===== config.mk =====
export PLATFORM = ihp-sg13g2
export DESIGN_NAME = alu_muldiv
export DESIGN_NICKNAME = d
export VERILOG_FILES = /design/src/rtl/alu_muldiv.sv
export SDC_FILE = /design/constraint.sdc
export NUM_CORES = 1
export LEC_CHECK = 0
export ABC_AREA = 1
export BUFFER_PORTS_ARGS = -buffer_cell sg13g2_buf_2
export CORE_MARGIN = 22
export CORE_UTILIZATION = 45
export DETAILED_ROUTE_END_ITERATION = 10
export PLACE_DENSITY = 0.63
export SLEW_MARGIN = 20
export SYNTH_ARGS = -nofsm -noshare
export SYNTH_HDL_FRONTEND = slang
export SYNTH_SLANG_ARGS = --single-unit

===== constraint.sdc =====
create_clock -name CLK -period 2.7 [get_ports CLK]
set_input_delay 0 -clock CLK [delete_from_list [all_inputs] [get_ports CLK]]
set_output_delay 0 -clock CLK [all_outputs]
set_load 0.01 [all_outputs]

===== src/rtl/alu_muldiv.sv =====
// Registered RV32 ALU with iterative shift-add multiply and restoring divide.
// Optional feature macro: ALU_MULDIV_EN (when undefined, all 1xxxx opcodes are illegal).
module alu_muldiv #(
  parameter int unsigned XLEN = 32
) (
  input  logic            CLK,
  input  logic            RESETN,
  input  logic            IN_VALID,
  output logic            IN_READY,
  input  logic [4:0]      CTRL,
  input  logic [XLEN-1:0] A,
  input  logic [XLEN-1:0] B,
  input  logic            FLUSH,
  output logic [XLEN-1:0] OUT,
  output logic            OUT_VALID,
  output logic            ILLEGAL,
  output logic            BUSY
);

  localparam int unsigned SHW = $clog2(XLEN);

  logic [XLEN-1:0] r_out;
  logic            r_valid;
  logic            r_ill;
  logic [XLEN-1:0] w_base_res;
  logic            w_base_ill;
  logic [SHW-1:0]  w_shamt;
  logic            w_accept;

  assign w_shamt   = B[SHW-1:0];
  assign OUT       = r_out;
  assign OUT_VALID = r_valid;
  assign ILLEGAL   = r_ill;

  always_comb begin
    w_base_res = '0;
    w_base_ill = 1'b0;
    case (CTRL)
      5'b00000: w_base_res = A + B;
      5'b00001: w_base_res = A - B;
      5'b00010: w_base_res = A << w_shamt;
      5'b00011: w_base_res = A >> w_shamt;
      5'b00100: w_base_res = $signed(A) >>> w_shamt;
      5'b00101: w_base_res = A & B;
      5'b00110: w_base_res = A | B;
      5'b00111: w_base_res = A ^ B;
      5'b01000: w_base_res = {{(XLEN-1){1'b0}}, $signed(A) < $signed(B)};
      5'b01001: w_base_res = {{(XLEN-1){1'b0}}, A < B};
      default:  w_base_ill = 1'b1;
    endcase
  end

`ifdef ALU_MULDIV_EN

  typedef enum logic [1:0] {S_IDLE, S_MUL, S_DIV, S_DONE} state_t;

  localparam logic [SHW-1:0] LAST_STEP = SHW'(XLEN - 1);

  state_t            r_state;
  logic [SHW-1:0]    r_cnt;
  logic [2*XLEN-1:0] r_prod;
  logic [XLEN-1:0]   r_oper;
  logic [2:0]        r_op;
  logic              r_neg;
  logic              r_rneg;

  logic              w_is_div;
  logic              w_a_signed;
  logic              w_b_signed;
  logic              w_a_neg;
  logic              w_b_neg;
  logic [XLEN-1:0]   w_a_mag;
  logic [XLEN-1:0]   w_b_mag;
  logic              w_div_zero;
  logic              w_div_ovf;
  logic              w_special;
  logic [XLEN-1:0]   w_special_res;
  logic [XLEN:0]     w_mul_sum;
  logic [2*XLEN-1:0] w_mul_next;
  logic [XLEN:0]     w_div_trial;
  logic [2*XLEN-1:0] w_div_next;
  logic [2*XLEN-1:0] w_prod_fin;
  logic [XLEN-1:0]   w_quo;
  logic [XLEN-1:0]   w_rem;
  logic [XLEN-1:0]   w_done_res;

  assign IN_READY = (r_state == S_IDLE);
  assign BUSY     = (r_state != S_IDLE);
  assign w_accept = IN_VALID & IN_READY & ~FLUSH;

  // MUL/MULH sign both operands, MULHSU only A, MULHU neither; DIV/REM both.
  assign w_is_div   = CTRL[2];
  assign w_a_signed = w_is_div ? ~CTRL[0] : (CTRL[1:0] != 2'b11);
  assign w_b_signed = w_is_div ? ~CTRL[0] : ~CTRL[1];
  assign w_a_neg    = A[XLEN-1] & w_a_signed;
  assign w_b_neg    = B[XLEN-1] & w_b_signed;
  assign w_a_mag    = w_a_neg ? -A : A;
  assign w_b_mag    = w_b_neg ? -B : B;

  assign w_div_zero = (B == '0);
  assign w_div_ovf  = ~CTRL[0] & (A == {1'b1, {(XLEN-1){1'b0}}}) & (&B);
  assign w_special  = CTRL[4] & w_is_div & (w_div_zero | w_div_ovf);

  always_comb begin
    w_special_res = '0;
    if (w_div_zero)
      w_special_res = CTRL[1] ? A : '1;
    else if (w_div_ovf)
      w_special_res = CTRL[1] ? '0 : A;
  end

  // Multiply: low half holds the multiplier and shifts out as the product shifts in.
  assign w_mul_sum  = {1'b0, r_prod[2*XLEN-1:XLEN]} + {1'b0, r_oper};
  assign w_mul_next = r_prod[0] ? {w_mul_sum, r_prod[XLEN-1:1]}
                                : {1'b0, r_prod[2*XLEN-1:1]};

  // Divide: high half is the partial remainder, low half the dividend/quotient.
  assign w_div_trial = {r_prod[2*XLEN-1:XLEN], r_prod[XLEN-1]} - {1'b0, r_oper};
  assign w_div_next  = w_div_trial[XLEN] ? {r_prod[2*XLEN-2:0], 1'b0}
                                         : {w_div_trial[XLEN-1:0], r_prod[XLEN-2:0], 1'b1};

  assign w_prod_fin = r_neg  ? -r_prod : r_prod;
  assign w_quo      = r_neg  ? -r_prod[XLEN-1:0] : r_prod[XLEN-1:0];
  assign w_rem      = r_rneg ? -r_prod[2*XLEN-1:XLEN] : r_prod[2*XLEN-1:XLEN];

  always_comb begin
    if (r_op[2])
      w_done_res = r_op[1] ? w_rem : w_quo;
    else if (r_op == 3'b000)
      w_done_res = w_prod_fin[XLEN-1:0];
    else
      w_done_res = w_prod_fin[2*XLEN-1:XLEN];
  end

  always_ff @(posedge CLK or negedge RESETN) begin
    if (!RESETN) begin
      r_state <= S_IDLE;
      r_out   <= '0;
      r_valid <= 1'b0;
      r_ill   <= 1'b0;
      r_cnt   <= '0;
      r_prod  <= '0;
      r_oper  <= '0;
      r_op    <= '0;
      r_neg   <= 1'b0;
      r_rneg  <= 1'b0;
    end else begin
      r_valid <= 1'b0;
      case (r_state)
        S_IDLE: begin
          if (w_accept) begin
            if (CTRL[4] && !w_special) begin
              r_op    <= CTRL[2:0];
              r_neg   <= w_a_neg ^ w_b_neg;
              r_rneg  <= w_a_neg;
              r_cnt   <= '0;
              r_oper  <= w_is_div ? w_b_mag : w_a_mag;
              r_prod  <= {{XLEN{1'b0}}, (w_is_div ? w_a_mag : w_b_mag)};
              r_state <= w_is_div ? S_DIV : S_MUL;
            end else begin
              r_out   <= CTRL[4] ? w_special_res : w_base_res;
              r_ill   <= CTRL[4] ? 1'b0 : w_base_ill;
              r_valid <= 1'b1;
            end
          end
        end
        S_MUL, S_DIV: begin
          if (FLUSH) begin
            r_state <= S_IDLE;
          end else begin
            r_prod <= (r_state == S_MUL) ? w_mul_next : w_div_next;
            if (r_cnt == LAST_STEP)
              r_state <= S_DONE;
            else
              r_cnt <= r_cnt + 1'b1;
          end
        end
        S_DONE: begin
          r_state <= S_IDLE;
          if (!FLUSH) begin
            r_out   <= w_done_res;
            r_ill   <= 1'b0;
            r_valid <= 1'b1;
          end
        end
        default: r_state <= S_IDLE;
      endcase
    end
  end

`else

  assign IN_READY = 1'b1;
  assign BUSY     = 1'b0;
  assign w_accept = IN_VALID & ~FLUSH;

  always_ff @(posedge CLK or negedge RESETN) begin
    if (!RESETN) begin
      r_out   <= '0;
      r_valid <= 1'b0;
      r_ill   <= 1'b0;
    end else begin
      r_valid <= 1'b0;
      if (w_accept) begin
        r_out   <= w_base_res;
        r_ill   <= w_base_ill;
        r_valid <= 1'b1;
      end
    end
  end

`endif

endmodule


Word-level counts from Yosys, hierarchy flattened
Cells that the tools add are included.
{"block": "classes", "n_addsub": 2, "magnitude_cmp": 2, "n_eq_ne": 9, "n_shift": 3, "mux": 3, "n_bitwise": 5, "n_reduce_logical": 2}
{"op": "one-hot mux 32 bit (10 select lines)", "n": 1}
{"op": "less-than comparator 32 bit", "n": 2}
{"op": "adder 32 bit", "n": 1}
{"op": "bitwise AND 32 bit", "n": 1}
{"op": "OR 32 bit", "n": 1}
{"op": "left shift 32 x 5 -> 32 bit", "n": 1}
{"op": "right shift 32 x 5 -> 32 bit", "n": 1}
{"op": ">>> shifter 32 x 5 -> 32 bit", "n": 1}
{"op": "subtractor 32 bit", "n": 1}
{"op": "XOR 32 bit", "n": 1}
{"op": "equality test 5 x 3 -> 1 bit (second input constant)", "n": 4}
{"op": "equality test 5 x 2 -> 1 bit (second input constant)", "n": 2}
{"op": "equality test 5 x 4 -> 1 bit (second input constant)", "n": 2}
{"op": "OR reduction 10 bit", "n": 1}
{"op": "equality test 5 x 1 -> 1 bit (second input constant)", "n": 1}
{"op": "logical NOT 5 bit", "n": 1}
{"op": "2-to-1 mux 1 bit", "n": 2}
{"op": "bitwise AND 1 bit", "n": 1}
{"op": "NOT 1 bit", "n": 1}
{"block": "totals", "reg_bits": 34, "input_bits": 73, "output_inout_bits": 36, "wordCells": 29}

Logic depth before layout (Yosys ltp)
Gate-level depths: netlist (run 1).
{"block": "depth", "ltp_word": 3, "ltp_mapped": 52}

Worst setup path before layout (run 1)
OpenSTA, ideal clock, no wires.
{"block": "synth_path", "kind": "in2reg", "startpoint": "input port B[1]", "endpoint": "register r_out[30], in the netlist OUT[30]", "setup_time_ns": 0.121, "arrival_time_ns": 2.490, "t_required_ns": 2.579, "path_slack_ns": 0.090, "cell_stages": 38, "path_cell_list": "buf_16 -> xnor2_1 -> nor2_2 -> nor2_2 -> nand2_2 -> nand2_2 -> nor2_2 -> nor2_2 -> a21o_1 -> a21o_1 -> a21oi_2 -> nand2_2 -> nand2_2 -> nand3_1 -> nand2b_2 -> nand2_2 -> o21ai_1 -> nand2_2 -> (+2 left out) -> nand2b_2 -> nand3_1 -> nand2_2 -> nand2_1 -> inv_2 -> a21oi_2 -> nor2_2 -> inv_2 -> a21oi_2 -> nand2_2 -> nand2_2 -> nand2_2 -> nand2_2 -> nand3_1 -> nand2_1 -> xnor2_1 -> a21oi_1 -> a21oi_2"}
{"block": "synth_via", "elab_chain_cells": 2, "elab_cells_between_ends": 6}
{"item": "start, declared", "line": "12", "rtl": "input logic [XLEN-1:0] B,"}
{"item": "subtractor 32 bit (tied with other cells)", "line": "40", "rtl": "5'b00001: w_base_res = A - B;"}
{"item": "one-hot mux 32 bit (10 select lines) *", "line": "38", "rtl": "case (CTRL)"}
{"item": "end signal, assigned", "line": "205", "rtl": "r_out <= w_base_res;"}
{"item": "end, declared", "line": "22", "rtl": "logic [XLEN-1:0] r_out;"}
Mark *: on every way between the ends. The rest lies on a longest branch, timed or not.
A chain may end at the register's enable or synchronous reset.

Worst setup path after layout (run 1)
{"block": "layout_path", "startpoint": "input port B[1]", "endpoint": "register r_out[10], in the netlist OUT[10]"}
Same word-level chain as after synthesis.

==> metrics, run 1 <==
Seq/Total Area, Yosys=0.116; clock slew at reported path FFs=0.03 ns; compound-gate portion of the synthesized area=0.277; # DRC=0; P_leak=0.999 uW; DR pass1 iterations=5; Synthesis Warnings=1; share of layout cells above drive strength 1=0.132; WP data arrival=2.72 ns; syn nets=1569; post-synthesis xor/xnor area fraction=0.0202; Yosys cell types=37; Period minus WS final=2.68 ns; Simple-Gate Fraction of Synth Area=0.409; commonest non-fill, non-tap cell in the layout=nand2_1; CTS max path bufs=2; Syn Inst Count=1496; nets=1790; CP Max Fanout=5; largest net degree at the start of global routing=9; HPWL after DPL=39700 um; IO buf count=106; Yosys top cell area share=0.122; I/O pin total=109; pins over their slew limit=0; Tcrit/Tclk final=0.991; critical setup path kind=in2reg; total global routing overflow=0; Pint=1350 uW; detailed-route via count=10.9k; Routed Antenna Nets=0; max-cap violations=0; Post-Syn Area=14400 um2; first-pass GRT wire length=67600 um; Initial DRC Count=808; leading area contributor after synthesis=nand2_1; max_slew headroom=0.819; Largest stage delay, worst path=0.12 ns; Syn Area/Cell=9.62 um2; Hold Startpoint=CTRL[3]; power share of the combinational group=0.444; Seq pwr share=0.362; Sw Share=0.365; power per cell area=131 nW/um2; Final setup viols=0; TritonCTS Buffers=9; worst hold-check path type=in2reg; area of the core=31700 um2; DIE AREA=49600 um2; reg-to-reg critical path startpoint=OUT[0]; Sink Count=34; max-fanout violation count=0; status=finished clean; chip height=223 um; most frequent cells in the layout=236 x nand2_1, 205 x inv_1, 196 x buf_1; VDD IR max=3.08 mV; Total Routing Usage GR=0.120; TritonCTS clock tree=done; Ant. Diodes=0; Data required, critical path=2.75 ns; Fillers=2119; H-tree levels=3; Clock Latency Late Sink=0.18 ns; RSZ-0062 raised after global routing=yes; area grow syn2layout=13.2%; P_sw=776 uW; Root Driver=buf_8; synth top area cells=nand2_1 12%, dfrbpq_1 12%, a21oi_1 11%, nor2_1 8.9%, o21ai_1 8.4%; most used cell, CP=buf_1; Critical Path Start=B[1]; Setup WS post-layout=0.0249 ns; largest family of logic cells by synthesized area=simple AND/OR/NAND/NOR gates; slowest CP cell=nand3_1; num rows=47; well tap count=0; Final Hold Viols=0; post-place setup slack=-0.104 ns; clock power share=0.194; f_max=0.374 GHz; GP Congestion=0.637; Worst Tran Pin Value=0.454 ns; drt total wl=46300 um; Starting Density=0.454; Yosys reg bits=34; crit end category=flip-flop; die width=223 um; post-synthesis mux area share=0.0341; CP Launch Type=input port; initial antenna violation count=0; Total Neg Setup Slack=0 ns; Post-Route Skew=0 ns; vias in the first global route=10.1k; Primary FF master, synth=dfrbpq_1; Vias per Instance=6.36; WL/cell=26.9 um
==> area by class of cell <==
| class | count | area, um2 | area share |
|---|---|---|---|
| sequential | 34 | 1670 | 0.102 |
| multi-input combinational | 1156 | 10700 | 0.657 |
| timing repair buffer | 309 | 2530 | 0.156 |
| clock inverter | 6 | 32.7 | 0.00200 |
| tie | 2 | 14.5 | 0.000891 |
| inverter | 205 | 1130 | 0.0694 |
| clock buffer | 9 | 212 | 0.0130 |
==> synth_stat cells (8+ instances only) <==
cell type	n
a21oi_1	179
and2_1	12
dfrbpq_1	34
buf_2	10
nor3_1	27
o21ai_1	133
a22oi_1	42
buf_1	73
nand2b_1	33
nand4_1	12
nor2_1	177
a21o_1	21
nand2_1	242
mux2_1	27
nor4_1	13
nor2b_1	22
inv_1	199
xnor2_1	18
nor2_2	9
a221oi_1	22
a21oi_2	8
buf_4	13
nand3_1	72
nand2_2	68
==> routing by layer <==
layer | vias to the layer above | wire length (um) | track usage
Metal1 | 5369 | - | -
Metal2 | 4983 | 20000 | 0.272
Metal3 | 570 | 22600 | 0.212
Metal4 | 25 | 3550 | 0.00426
Metal5 | - | 228 | 0.000568
==> metrics by stage <==
step                std cells   util  hold WS (ns)  total power (uW)  cell area, um2
floorplan                1496      -        0.0970              1360           14400
global placement         1668  0.493         0.199              1660           15600
detailed placement       1668  0.493         0.208              1660           15600
CTS                      1683  0.500       0.00433              2080           15900
global route             1721  0.513        0.0172              2250           16300
finish                   1721  0.513        0.0262              2130           16300
==> sequential cells by signal (all words and copies together), names as in the netlist <==
| name | flops |
|---|---|
| ILLEGAL | 1 |
| OUT | 32 |
| OUT_VALID | 1 |
==> path summary, 6_finish.rpt <==
kind / to / slack (ns) / cells past startpoint
min in group asynchronous: OUT[26] / 0.06 / 1
setup reg to reg: OUT[0] / 2.25 / 2
setup / recovery: OUT[10] / 0.02 / 43
hold reg to reg: OUT[18] / 0.29 / 2
hold / removal: ILLEGAL / 0.03 / 3
max in group asynchronous: OUT[7] / 1.90 / 4
==> power by group through the flow <==
stage | Clock [uW] | Combinational [uW] | Sequential (uW)
after floorplan | 0 | 575 | 787
after global placement | 0 | 881 | 776
after detailed placement | 0 | 888 | 777
after CTS | 419 | 892 | 772
after global routing | 445 | 1030 | 776
final | 413 | 946 | 771
==> critical path: cells and delay by family <==
kind	cells	cell delay, ns
buf+inv	24	1.61
simple gates	17	0.99
compound gates	2	0.12
==> cells by family (layout without fill, tap and decap cells) <==
logic type             count (synthesis)  count (layout)
AO/OA/AOI/OAI                        405             405
XOR/XNOR                              20              20
buffers and inverters                304             529
flip-flops                            34              34
multiplexers                          27              27
other                                  2               2
AND/OR/NAND/NOR                      704             704
==> timing repair <==
action | CTS | global route
hold buffers | 0 | 0
gates resized for setup | 0 | 20
setup buffers | 0 | 38
endpoints found under the setup margin | 0 | 7
Note: power is estimated with default switching activity, not from simulation.
==> run 2, diff against run 1 <==
- CORE_UTILIZATION: 45 -> 57
- PLACE_DENSITY: 0.63 -> 0.78
==> metrics, run 2 (synthesis results as in run 1) <==
max_slew headroom=0.827 (+0.00812); Data required, critical path=2.76 ns (about the same); WP data arrival=2.70 ns (-0.02 ns); commonest non-fill, non-tap cell in the layout=nand2_1; I/O pin total=109 (unchanged); Initial DRC Count=1162 (+44%); P_leak=0.595 uW (-40%); f_max=0.379 GHz (+1.3%); Tcrit/Tclk final=0.978 (-0.0123); HPWL after DPL=38300 um (-3.5%); largest net degree at the start of global routing=9 (unchanged); most used cell, CP=nand2_2; GP Congestion=0.735 (+15%); Post-Route Skew=0 ns (unchanged); max reg flops=32 (unchanged); crit end category=flip-flop; Ant. Diodes=0 (unchanged); Hold Startpoint=CTRL[4]; Post-Layout Cell Count=1669 (-3.0%); DIE AREA=41200 um2 (-17%); reg-to-reg critical path startpoint=OUT[11]; H-tree levels=3 (unchanged); DP Cell Count=1643 (-1.5%); area post-placement=15400 um2 (-1.2%); CP Buf/Inv Count=3 (-88%); Total Routing Usage GR=0.140 (+0.0191); initial antenna violation count=0 (unchanged); Sink Count=34 (unchanged); die width=203 um (-8.9%); well tap count=0 (unchanged); # DRC=0 (unchanged); most frequent cells in the layout=237 x nand2_1, 204 x inv_1, 178 x a21oi_1; Final Hold Viols=0 (unchanged); Critical Path Start=B[1]; RSZ-0062 raised after global routing=yes; CP top delay family=simple AND/OR/NAND/NOR gates; IO buf count=106 (unchanged); slowest CP cell=a21o_1; area of the core=24500 um2 (-23%); TritonCTS clock tree=done; CP Max Fanout=4 (-1); VDD IR max=1.67 mV (-46%); status=finished clean; total power draw=2100 uW (-1.3%); Clock Latency Late Sink=0.18 ns (about the same); Design Area, Final=15900 um2 (-2.4%); detailed-route via count=11.0k (+0.63%); first-pass GRT wire length=67100 um (-0.74%); drt total wl=44800 um (-3.4%); max-cap violations=0 (unchanged); nets=1738 (-2.9%); vias in the first global route=10.2k (+0.64%); area grow syn2layout=10.5%; pins over their slew limit=0 (unchanged); WL/cell=26.8 um (-0.36%); power per cell area=132 nW/um2 (+1.2%); Final setup viols=0 (unchanged); critical setup path kind=in2reg; worst hold-check path type=in2reg; num rows=41 (-13%); Routed Antenna Nets=0 (unchanged); Starting Density=0.586 (+0.133); Vias per Instance=6.60 (+3.8%); TritonCTS Buffers=9 (unchanged); Period minus WS final=2.64 ns (-0.0332 ns); share of layout cells above drive strength 1=0.134 (+0.00171); Fillers=1469 (-31%); Largest stage delay, worst path=0.13 ns (about the same); clock slew at reported path FFs=0.03 ns (about the same); max-fanout violation count=0 (unchanged); CTS max path bufs=2 (unchanged); CP Launch Type=input port; Worst Tran Pin Value=0.434 ns (-0.0204 ns); Root Driver=buf_8; total global routing overflow=0 (unchanged); DR pass1 iterations=5 (unchanged); chip height=203 um (-8.9%)
-- run 2: cell count changes in the layout (fill, tap and decap cells not counted), sizes merged --
cell | previous run | this run
buf | 318 | 265
dlygate4sd3 | 0 | 1
-- run 2: worst paths after layout --
path / to / slack, ns / cells past startpoint
max reg2reg: OUT[11] / 2.26 / 2
min in group asynchronous: OUT[9] / 0.07 / 1
max: OUT[30] / 0.06 / 38
min: ILLEGAL / 0.03 / 3
max in group asynchronous: OUT_VALID / 2.07 / 3
min reg2reg: OUT[18] / 0.28 / 2
-- run 2: per-stage QoR --
step	TNS [ns]	worst slack, ns	util	hold WS, ns
final	0	0.0581	0.647	0.0324
after global routing	-0.857	-0.162	0.647	0.00795
after CTS	0	0.0826	0.639	0.00854
after detailed placement	-0.425	-0.111	0.629	0.203
after global placement	-0.00805	-0.00805	0.629	0.201
after floorplan	0	0.0896	-	0.0970
-- run 2: area by class of cell --
cell class                      count  area [um2]  area share
Multi-Input combinational cell   1156       10700       0.672
Inverter                          205        1130      0.0712
Clock buffer                        9         212      0.0134
Sequential cell                    34        1670       0.105
Timing Repair Buffer              257        2160       0.136
Tie cell                            2        14.5    0.000913
Clock inverter                      6        32.7     0.00206
-- run 2: worst reg2reg max path, stage delays in order, from the launching register on --
cell,delay (ns)
dfrbpq_1,0.19
inv_1,0.04
a22oi_1,0.08
-- run 2: repair_timing --
action | CTS | global route
endpoints found under the setup margin | 0 | 8
resized for setup | 0 | 15
hold buffers | 0 | 1
setup buffers | 0 | 10
endpoints found under the hold margin | 0 | 1
-- run 2: routing by layer --
layer	track usage	vias up	wire length, um
Metal2	0.313	4829	18300
Metal5	0.00319	-	836
Metal3	0.234	828	20500
Metal1	-	5278	-
Metal4	0.0176	81	5130
-- run 2: power breakdown --
group / switching (uW) / internal [uW]
registers: 19.5 / 752
logic: 588 / 333
clock network: 158 / 251
total: 766 / 1340
==> run 3, diff against run 2 <==
- ABC_AREA: 1 -> default
- CORE_UTILIZATION: 57 -> 58
- PLACE_DENSITY: 0.78 -> 0.79
==> metrics, run 3 <==
status=finished clean; Sink Count=34 (unchanged); area post-placement=16700 um2 (+8.3%); most frequent cell after synthesis=nor2_1; area of the core=27900 um2 (+14%); die width=212 um (+4.7%); Tcrit/Tclk final=0.881 (-0.0978); pins over their slew limit=0 (unchanged); VDD IR max=5.62 mV (+240%); drt total wl=47500 um (+6.1%); max-cap violations=0 (unchanged); well tap count=0 (unchanged); nets=1707 (-1.8%); f_max=0.421 GHz (+11%); Yosys top cell area share=0.113 (-0.00945); syn nets=1620 (+3.3%); Yosys reg bits=34 (unchanged); leading area contributor after synthesis=mux2_1; largest net degree at the start of global routing=9 (unchanged); worst path cell trace=buf_2 > buf_1 > nand2b_2 > a21oi_1 > o21ai_1 > a21oi_2 > o21ai_1 > a221oi_1 > or4_1 > a21oi_2 > o21ai_1 > a221oi_1 > o21ai_1 > nand4_1 > nand4_1 > a21o_1; Syn Area/Cell=10.6 um2 (+10%); CP Max Fanout=7 (+3); Post-Syn Area=16400 um2 (+14%); Primary FF master, synth=dfrbpq_1; IO buf count=106 (unchanged); critical setup path kind=in2reg; power per cell area=135 nW/um2 (+2.3%); Routed Antenna Nets=0 (unchanged); worst reg-to-reg path cell count=5 (+3); Total Neg Setup Slack=0 ns (unchanged); Starting Density=0.588 (+0.00202); Initial DRC Count=1095 (-5.8%); num rows=44 (+7.3%); Clock Latency Late Sink=0.18 ns (about the same); commonest cells in the netlist=210 x nor2_1, 180 x a21oi_1, 179 x o21ai_1; Register Area=1670 um2 (unchanged); most used cell, CP=o21ai_1; WL/cell=29.0 um (+8.1%); DR pass1 iterations=5 (unchanged); WP data arrival=2.44 ns (-0.26 ns); detailed-route via count=11.8k (+6.9%); Yosys cell types=42 (+14%); vias in the first global route=10.9k (+7.0%); initial antenna violation count=0 (unchanged); Post-CTS Repair Setup Buffers=0 (unchanged); GP Congestion=0.611 (-17%); Gates resized, CTS repair=0 (unchanged); # DRC=0 (unchanged); TritonCTS clock tree=done; max_slew headroom=0.795 (-0.0322); commonest non-fill, non-tap cell in the layout=nor2_1; TritonCTS Buffers=9 (unchanged); Total Routing Usage GR=0.136 (-0.00320); Design Area, Final=17000 um2 (+6.8%); hold buffers post-CTS=0 (unchanged); total global routing overflow=0 (unchanged); area of the multi-input gates=12400 um2 (+16%); worst hold-check path type=in2reg; Syn Inst Count=1547 (+3.4%); Largest stage delay, worst path=0.32 ns (+0.19 ns); Ant. Diodes=0 (unchanged); Hold WS=0.0740 ns (+0.0416 ns); slowest CP cell=or4_1; P_leak=0.747 uW (+26%); I/O pin total=109 (unchanged); area grow syn2layout=3.31%; first-pass GRT wire length=71900 um (+7.3%); Root Driver=buf_8; RSZ-0062 raised after global routing=no; Final setup viols=0 (unchanged); CP Launch Type=input port; Final Hold Viols=0 (unchanged); most frequent cells in the layout=210 x nor2_1, 180 x a21oi_1, 179 x o21ai_1; chip height=212 um (+4.7%); hold depth=3 (unchanged); Synthesis Warnings=1 (unchanged); DIE AREA=45100 um2 (+9.5%); Data required, critical path=2.76 ns (about the same); Seq/Total Area, Yosys=0.101 (-0.0144); Vias per Instance=7.19 (+8.9%); CTS max path bufs=2 (unchanged); Fillers=1677 (+14%); max reg flops=32 (unchanged); Worst Tran Pin Value=0.514 ns (+0.0807 ns); H-tree levels=3 (unchanged); share of layout cells above drive strength 1=0.0842 (-0.0494); clock slew at reported path FFs=0.03 ns (about the same); synth top area cells=mux2_1 11%, dfrbpq_1 10%, a21oi_1 9.9%, o21ai_1 9.9%, nor2_1 9.3%; crit end category=flip-flop; max-fanout violation count=0 (unchanged); Post-Route Skew=0 ns (unchanged); Period minus WS final=2.38 ns (-0.264 ns); HPWL after DPL=39900 um (+4.3%)
-- run 3: cell types whose count changed in the layout (fill, tap and decap cells not counted), moves of 13 or more --
cell,delta
inv_1,-113
nor2b_1,-15
a221oi_1,+21
nand2_1,-69
xnor2_1,+13
mux2_1,+75
nand2_2,-72
nor3_1,+21
o21ai_1,+46
nand3_1,-18
and2_1,+13
xor2_1,+16
buf_1,+15
nor2_1,+34
-- run 3: cells by family (layout without fill, tap and decap cells) --
family / Yosys count / count (layout) / share of synthesized area
XOR/XNOR: 49 / 49 / 0.0433
buffers and inverters: 278 / 369 / 0.141
multiplexers: 105 / 105 / 0.120
AND/OR/NAND/NOR: 604 / 604 / 0.306
other: 2 / 2 / 0.000883
flip-flops: 34 / 34 / 0.101
AO/OA/AOI/OAI: 475 / 475 / 0.288
-- run 3: worst paths after layout --
path / from / to / slack, ns
max: B[0] / OUT[31] / 0.32
min: CTRL[3] / ILLEGAL / 0.07
max reg2reg: OUT[31] / OUT[31] / 1.85
min reg2reg: OUT[13] / OUT[13] / 0.28
max in group asynchronous: RESETN / OUT[19] / 2.06
min in group asynchronous: RESETN / OUT[0] / 0.09
-- run 3: cell type report --
class	instances	area share
Multi-Input combinational cell	1233	0.733
Timing Repair Buffer	265	0.125
Sequential cell	34	0.0981
Inverter	89	0.0292
Clock buffer	9	0.0125
Clock inverter	6	0.00192
Tie cell	2	0.000855
-- run 3: metal layers --
metal,up-vias,GRT usage,wire [um]
Metal5,-,0,146
Metal4,33,0.0136,5470
Metal3,852,0.214,21000
Metal2,5397,0.333,20900
Metal1,5496,-,-
-- run 3: worst max-delay path, delay by kind of cell --
family                 cells  cell delay [ns]
and+or+nand+nor            4             0.57
AOI/OAI and AO/OA         10             1.67
buffers and inverters      2             0.19
-- run 3: report_power, final --
part | internal (uW) | total, uW | switching (uW)
clock network | 251 | 417 | 165
registers | 761 | 785 | 24.7
logic | 426 | 1090 | 668
total | 1440 | 2300 | 858
-- run 3: metrics by stage --
stage	total power, uW	utilization	std cells	setup WS, ns
detailed placement	1850	0.599	1623	0.269
global placement	1830	0.599	1623	0.339
global route	2420	0.608	1638	0.227
CTS	2280	0.608	1638	0.446
finish	2300	0.608	1638	0.322
floorplan	1580	-	1547	0.706
